===== src/rtl/frame_counter_hdr_pkg.sv =====
// Shared encodings and frame-length constants for the I3C frame counter.
package fcnt_pkg;

  // i_fcnt_mode encodings
  localparam logic FCNT_SDR = 1'b0;
  localparam logic FCNT_DDR = 1'b1;

  // i_fcnt_dir encodings
  localparam logic FCNT_RX = 1'b0;
  localparam logic FCNT_TX = 1'b1;

  // Bus bits per frame: SDR = 8 data + T-bit, HDR-DDR = 2 preamble + 16 payload + 2 parity
  localparam int SDR_FRM_BITS = 9;
  localparam int DDR_FRM_BITS = 20;

  typedef enum logic [1:0] {
    IDLE = 2'd0,
    RUN  = 2'd1,
    DONE = 2'd2
  } fcnt_state_t;

endpackage


===== src/rtl/frame_counter_hdr_bit_counter.sv =====
// Bit index within a frame; wraps to zero after the last bit of the frame.
module frame_bit_counter
  import fcnt_pkg::*;
#(
  parameter int BIT_W = 5
) (
  input  logic             i_clk,
  input  logic             i_rst_n,
  input  logic             i_clear,
  input  logic             i_enable,
  input  logic [BIT_W-1:0] i_frm_len,
  output logic [BIT_W-1:0] o_bit_idx,
  output logic             o_wrap
);

  logic [BIT_W-1:0] r_bit_idx;
  logic [BIT_W-1:0] w_last_bit;

  assign w_last_bit = i_frm_len - BIT_W'(1);
  // Wrap is combinational so the parent can register frame_end on the same edge.
  assign o_wrap     = i_enable && (r_bit_idx == w_last_bit);
  assign o_bit_idx  = r_bit_idx;

  // Count enabled bits, holding between strobes; clear has priority.
  always_ff @(posedge i_clk or negedge i_rst_n) begin
    if (!i_rst_n) begin
      r_bit_idx <= '0;
    end else if (i_clear) begin
      r_bit_idx <= '0;
    end else if (i_enable) begin
      r_bit_idx <= o_wrap ? '0 : r_bit_idx + BIT_W'(1);
    end
  end

endmodule


===== src/rtl/frame_counter_hdr.sv =====
// Frame counter for the SDR / HDR-DDR bit engines.
//
//   state | meaning
//   ------+-----------------------------------------------------------
//   IDLE  | waiting for start; bit strobes ignored
//   RUN   | counting bits into frames until the final frame completes
//   DONE  | single cycle after completion; busy/last_frame still high
//
// The frame total is latched in CNT_W+1 bits so RX with no_frms = 255
// (header frame included) yields 256 frames without overflow.
module frame_counter_hdr
  import fcnt_pkg::*;
#(
  parameter int CNT_W        = 8,
  parameter int SDR_FRM_BITS = fcnt_pkg::SDR_FRM_BITS,
  parameter int DDR_FRM_BITS = fcnt_pkg::DDR_FRM_BITS
) (
  input  logic                              i_fcnt_clk,
  input  logic                              i_fcnt_rst_n,
  input  logic                              i_fcnt_start,
  input  logic                              i_fcnt_abort,
  input  logic [CNT_W-1:0]                  i_fcnt_no_frms,
  input  logic                              i_fcnt_mode,
  input  logic                              i_fcnt_dir,
  input  logic                              i_fcnt_bit_en,
  output logic                              o_fcnt_busy,
  output logic [$clog2(DDR_FRM_BITS)-1:0]   o_fcnt_bit_cnt,
  output logic [CNT_W-1:0]                  o_fcnt_frm_cnt,
  output logic                              o_fcnt_frame_end,
  output logic                              o_fcnt_last_frame,
  output logic                              o_fcnt_done,
  output logic                              o_fcnt_err
);

  localparam int BIT_W = $clog2(DDR_FRM_BITS);

  fcnt_state_t      r_state;
  logic             r_mode;
  logic [CNT_W:0]   r_total;
  logic [CNT_W-1:0] r_frm_cnt;
  logic             r_busy;
  logic             r_last_frame;
  logic             r_frame_end;
  logic             r_done;
  logic             r_err;

  logic [CNT_W:0]   w_total_in;
  logic [CNT_W:0]   w_last_idx;
  logic [CNT_W-1:0] w_frm_nxt;
  logic             w_is_last;
  logic [BIT_W-1:0] w_frm_len;
  logic             w_bit_clear;
  logic             w_bit_enable;
  logic             w_wrap;

  // RX counts the header frame on top of the programmed payload frames.
  assign w_total_in   = {1'b0, i_fcnt_no_frms}
                      + {{CNT_W{1'b0}}, (i_fcnt_dir == FCNT_RX)};
  assign w_last_idx   = r_total - {{CNT_W{1'b0}}, 1'b1};
  assign w_is_last    = ({1'b0, r_frm_cnt} == w_last_idx);
  assign w_frm_nxt    = r_frm_cnt + CNT_W'(1);
  assign w_frm_len    = (r_mode == FCNT_DDR) ? BIT_W'(DDR_FRM_BITS) : BIT_W'(SDR_FRM_BITS);

  // Abort must suppress a frame completing in the same cycle.
  assign w_bit_enable = i_fcnt_bit_en && (r_state == RUN) && !i_fcnt_abort;
  assign w_bit_clear  = i_fcnt_abort || (r_state != RUN);

  frame_bit_counter #(
    .BIT_W (BIT_W)
  ) u_bit_cnt (
    .i_clk     (i_fcnt_clk),
    .i_rst_n   (i_fcnt_rst_n),
    .i_clear   (w_bit_clear),
    .i_enable  (w_bit_enable),
    .i_frm_len (w_frm_len),
    .o_bit_idx (o_fcnt_bit_cnt),
    .o_wrap    (w_wrap)
  );

  // Sequencing FSM with frame index, latched config and registered flags.
  always_ff @(posedge i_fcnt_clk or negedge i_fcnt_rst_n) begin
    if (!i_fcnt_rst_n) begin
      r_state      <= IDLE;
      r_mode       <= FCNT_SDR;
      r_total      <= '0;
      r_frm_cnt    <= '0;
      r_busy       <= 1'b0;
      r_last_frame <= 1'b0;
      r_frame_end  <= 1'b0;
      r_done       <= 1'b0;
      r_err        <= 1'b0;
    end else begin
      r_frame_end <= 1'b0;
      r_done      <= 1'b0;
      r_err       <= 1'b0;
      if (i_fcnt_abort) begin
        r_state      <= IDLE;
        r_frm_cnt    <= '0;
        r_busy       <= 1'b0;
        r_last_frame <= 1'b0;
      end else begin
        case (r_state)
          IDLE: begin
            if (i_fcnt_start) begin
              if (w_total_in == '0) begin
                r_err <= 1'b1;
              end else begin
                r_state      <= RUN;
                r_mode       <= i_fcnt_mode;
                r_total      <= w_total_in;
                r_frm_cnt    <= '0;
                r_busy       <= 1'b1;
                r_last_frame <= (w_total_in == {{CNT_W{1'b0}}, 1'b1});
              end
            end
          end
          RUN: begin
            if (w_wrap) begin
              r_frame_end <= 1'b1;
              if (w_is_last) begin
                r_state <= DONE;
                r_done  <= 1'b1;
              end else begin
                r_frm_cnt    <= w_frm_nxt;
                r_last_frame <= ({1'b0, w_frm_nxt} == w_last_idx);
              end
            end
          end
          DONE: begin
            r_state      <= IDLE;
            r_busy       <= 1'b0;
            r_last_frame <= 1'b0;
          end
          default: begin
            r_state      <= IDLE;
            r_busy       <= 1'b0;
            r_last_frame <= 1'b0;
          end
        endcase
      end
    end
  end

  assign o_fcnt_busy       = r_busy;
  assign o_fcnt_frm_cnt    = r_frm_cnt;
  assign o_fcnt_frame_end  = r_frame_end;
  assign o_fcnt_last_frame = r_last_frame;
  assign o_fcnt_done       = r_done;
  assign o_fcnt_err        = r_err;

endmodule


===== config.mk =====
export PLATFORM = asap7
export DESIGN_NAME = frame_counter_hdr
export DESIGN_NICKNAME = d
export VERILOG_FILES = /design/src/rtl/frame_counter_hdr_pkg.sv /design/src/rtl/frame_counter_hdr_bit_counter.sv /design/src/rtl/frame_counter_hdr.sv
export SDC_FILE = /design/constraint.sdc
export NUM_CORES = 1
export LEC_CHECK = 0
export BUFFER_PORTS_ARGS = -buffer_cell BUFx4_ASAP7_75t_R
export CAP_MARGIN = 25
export CORE_UTILIZATION = 45
export CORNER = BC
export CTS_BUF_LIST = BUFx4_ASAP7_75t_R BUFx8_ASAP7_75t_R
export DETAILED_ROUTE_END_ITERATION = 10
export PLACE_DENSITY = 0.65
export SKIP_LAST_GASP = 1
export SYNTH_ARGS = -nofsm -noshare
export SYNTH_HDL_FRONTEND = slang
export SYNTH_SLANG_ARGS = --single-unit
export TNS_END_PERCENT = 5

===== constraint.sdc =====
# times in ps, capacitances in fF
create_clock -name i_fcnt_clk -period 330 [get_ports i_fcnt_clk]
set_input_delay 16.5 -clock i_fcnt_clk [delete_from_list [all_inputs] [get_ports i_fcnt_clk]]
set_output_delay 16.5 -clock i_fcnt_clk [all_outputs]
set_load 5 [all_outputs]

==> impl_summary.md <==
Logic synthesis
Yosys attributes the largest share of cell area to DFFASRHQNx1 (35%), XNOR2x2 (7.8%), AO21x1 (5.6%). The synthesis-stage register bit count is 30. The netlist uses 32 different library cells. The share of the Yosys chip area taken by registers is 0.347. The largest total area in the synthesized netlist belongs to DFFASRHQNx1.

The most common cell in the synthesized netlist is INVx1. The area of the mapped netlist is approximately 33 um^2. The area share of the largest cell type after synthesis is 0.347. The average cell area after synthesis is ~0.13 um^2. In the synthesized netlist, the cells that appear most often are INVx1 (33), DFFASRHQNx1 (30), AO21x1 (21). The total number of yosys warnings is 1. In the synthesized netlist the async set-or-reset flop fraction comes to 1.00.

The primary flip-flop cell chosen by synthesis mapping is DFFASRHQNx1. Counting every instance in the synthesized netlist gives 245.

Placement
Detailed placement ended at an HPWL of roughly 470 um. The final weighted congestion in routability-driven placement is 0.536. Buffers placed on the I/O ports in this run total 32.

Timing
For the pin with the worst max-slew slack, the measured transition is 82.9 ps. The minimum period implied by the final worst setup slack is 289 ps. The final setup skew is 2.76 ps. Setup repair after global routing left no endpoint under its margin.

The part of the cycle the worst path needs is 0.875. The highest achievable clock rate is approximately 3500 MHz. Setup violations remaining at the end of the flow were counted as 0. The setup TNS after final layout is 0 ps. The relative slew slack is 0.741. Final hold analysis gives a worst-case slack of 1.44 ps. The number of endpoints with negative hold slack in the final report is 0. The total count of max-transition violations in the final report is 0.

Setup path
The cell with the most instances on the worst path is AO221x2. The number of buffers and inverters on the critical path is 0. The master of the slowest instance on the critical path is DFFASRHQNx1.

The peak per-stage delay on the critical path is 61 ps. The worst-path maximum fanout is 8. The kind of cell adding the most delay to the critical path is simple AND/OR/NAND/NOR gates. Data on the critical path arrives at its endpoint at 316 ps. At the worst endpoint, the required time is 357 ps. The critical path endpoint category is a flop. The startpoint class of the critical path is a flop. The critical path is of the reg2reg type. The signal on the critical path passes through AND4x2, XNOR2x2, AO221x1, OR5x1, AO221x2, NAND2x2, AO221x2.

Flow run
The number of max-capacitance violations reported is 0.

CTS
TritonCTS created 5 clock buffers. The clock-pin slew on the worst setup and hold paths is between 15 and 20 ps. CTS built an H-tree with a depth of 2. The root buffer cell chosen for the clock tree is BUFx4. The number of gates resized after CTS was 0. The clock net sink count is 30. The clock latency on the worst-skew pair is 41 ps. TritonCTS built the clock tree. The post-CTS repair timing setup buffer count is 0. The clock passes through at most 2 buffers.

Drt
Dividing the detail-routed wire length by the instance count gives 1.58 um. The final antenna-violating net count is 0. Summing over every cut layer, the via total after detailed routing is 2379. The first routing iteration left 21 violations. The number of iterations in the first detailed-routing pass is 2. After detailed routing, the number of vias per cell comes to 6.38. In the routed design, unresolved DRC markers number 0. After detailed routing, the total wire length is 591 um.

Global routing
The layer with the highest usage is M2. The via count of the first global-routing pass is about 2.2k. The M3 usage is 0.140. The largest net degree at the start of global routing is 25.

The total congestion overflow is 0. For this run, global-route usage on M2 was measured as 0.152. For this run, the total global-route usage over all layers was measured as 0.0691.

The global-route wire length before repair is 996 um. In the global route stage, M4 resource usage came out at 0.0186.

Finish
The fraction of layout instances using a drive strength above 1 is 0.363. The repair_antennas step left the layout with diodes totalling 0. At the end of the flow, the number of nets in the layout was 326. The area growth from synthesis to layout is 20.1%.

Floorplanning
In this run the vertical extent of the chip is 10.5 um. During I/O placement, the number of pins put on the boundary was 33. The starting density of the core is 0.462. The die span in x is 10.5 um.

The placement row count is 31. The die covers about 110 um^2. The area of the core region is 71.0 um^2.

Power
The areal power density over the cells is between 9000 and 10000 nW/um^2. For this design the static power due to leakage is 21.9 nW. After layout, the design draws a total of 0.371 mW. The largest vdd supply drop is approximately 2.2 mV.

Run status
The run finished with clean final reports.

Min path
The tightest min-delay check is of the in2reg type.
sequential cells by signal, indices dropped and copies added, names as in the netlist:
| signal | count |
|---|---|
| r_total | 9 |
| o_fcnt_frm_cnt | 8 |
| u_bit_cnt.o_bit_idx | 5 |
| r_state | 2 |
| o_fcnt_busy | 1 |
| o_fcnt_done | 1 |
| o_fcnt_err | 1 |
| o_fcnt_frame_end | 1 |
| o_fcnt_last_frame | 1 |
| r_mode | 1 |
placed cells by master, fill, tap and decap left out, drive strengths merged:
cell | synthesis | routed
BUF | 11 | 46
INV | 33 | 35
DFFASRHQN | 30 | 30
TIEHI | 1 | 30
AO21 | 21 | 21
XNOR2 | 18 | 18
AND3 | 17 | 17
NAND2 | 17 | 17
AND2 | 15 | 15
NOR2 | 11 | 11
XOR2 | 10 | 10
OA21 | 9 | 9
AND4 | 9 | 9
OR3 | 7 | 7
AO221 | 7 | 7
AND5 | 5 | 5
OR4 | 5 | 5
AOI21 | 4 | 4
OR5 | 4 | 4
OA211 | 3 | 3
AOI211 | 2 | 2
NAND3 | 2 | 2
AOI22 | 1 | 1
AOI221 | 1 | 1
OR2 | 1 | 1
AO32 | 1 | 1
metrics by stage:
stage	cell area (um^2)	setup slack, ps	cells	util
after global routing	39.4	33.3	373	0.555
final	39.4	41.1	373	0.555
after global placement	38.3	49.4	359	0.539
after floorplan	34.1	64.7	274	-
after CTS	39.3	41.1	372	0.554
after detailed placement	38.3	44.5	359	0.539
power by group:
part	internal [mW]	switching (mW)
registers	0.112	0.0212
logic	0.0836	0.0692
clock network	0.0382	0.0468
layer usage:
layer | up-vias | share of wire | wire [um]
M1 | 941 | - | -
M2 | 1337 | 0.41 | 243
M3 | 81 | 0.50 | 294
M4 | 20 | 0.052 | 31
M5 | 0 | 0.037 | 22
M6 | 0 | 0 | 0
M7 | - | 0 | 0
path summary, 6_finish.rpt:
| kind | slack, ps | depth (start not counted) | from | end |
|---|---|---|---|---|
| setup reg to reg | 41 | 7 | r_total[0]$_DFFE_PN0P_ | o_fcnt_frm_cnt[6]$_DFFE_PN0P_ |
| setup / recovery | 41 | 7 | r_total[0]$_DFFE_PN0P_ | o_fcnt_frm_cnt[6]$_DFFE_PN0P_ |
| hold reg to reg | 47 | 1 | o_fcnt_last_frame$_DFFE_PN0P_ | o_fcnt_last_frame$_DFFE_PN0P_ |
| hold / removal | 1 | 2 | i_fcnt_bit_en | o_fcnt_frame_end$_DFF_PN0_ |
| max in group asynchronous | 268 | 5 | i_fcnt_rst_n | o_fcnt_last_frame$_DFFE_PN0P_ |
| min in group asynchronous | 9 | 4 | i_fcnt_rst_n | o_fcnt_frm_cnt[7]$_DFFE_PN0P_ |
timing repair:
action,CTS,global route
hold buffers,6,1
hold endpoints to repair,31,1
setup endpoints to repair,0,0
logic make-up after synthesis:
kind of cell / count (synthesis) / synth area share
xor+xnor: 28 / 0.138
flops: 30 / 0.347
other cells: 1 / 0.00133
compound gates: 49 / 0.168
simple gates: 93 / 0.270
buf+inv: 44 / 0.0764
worst reg2reg max path, stage by stage (launching register included):
cell,delay [ps]
DFFASRHQNx1,61
AND4x2,40
XNOR2x2,29
AO221x1,22
OR5x1,41
AO221x2,36
NAND2x2,20
AO221x2,27
layout make-up:
type,count,area (um^2)
multi-input combinational,170,18.9
clock inverter,2,0.117
fill,419,31.6
clock buffer,5,0.510
tie,30,1.31
tap,62,1.81
sequential,30,11.4
inverter,33,1.44
timing repair buffer,41,3.95
Note: power is estimated with default switching activity, not from simulation.
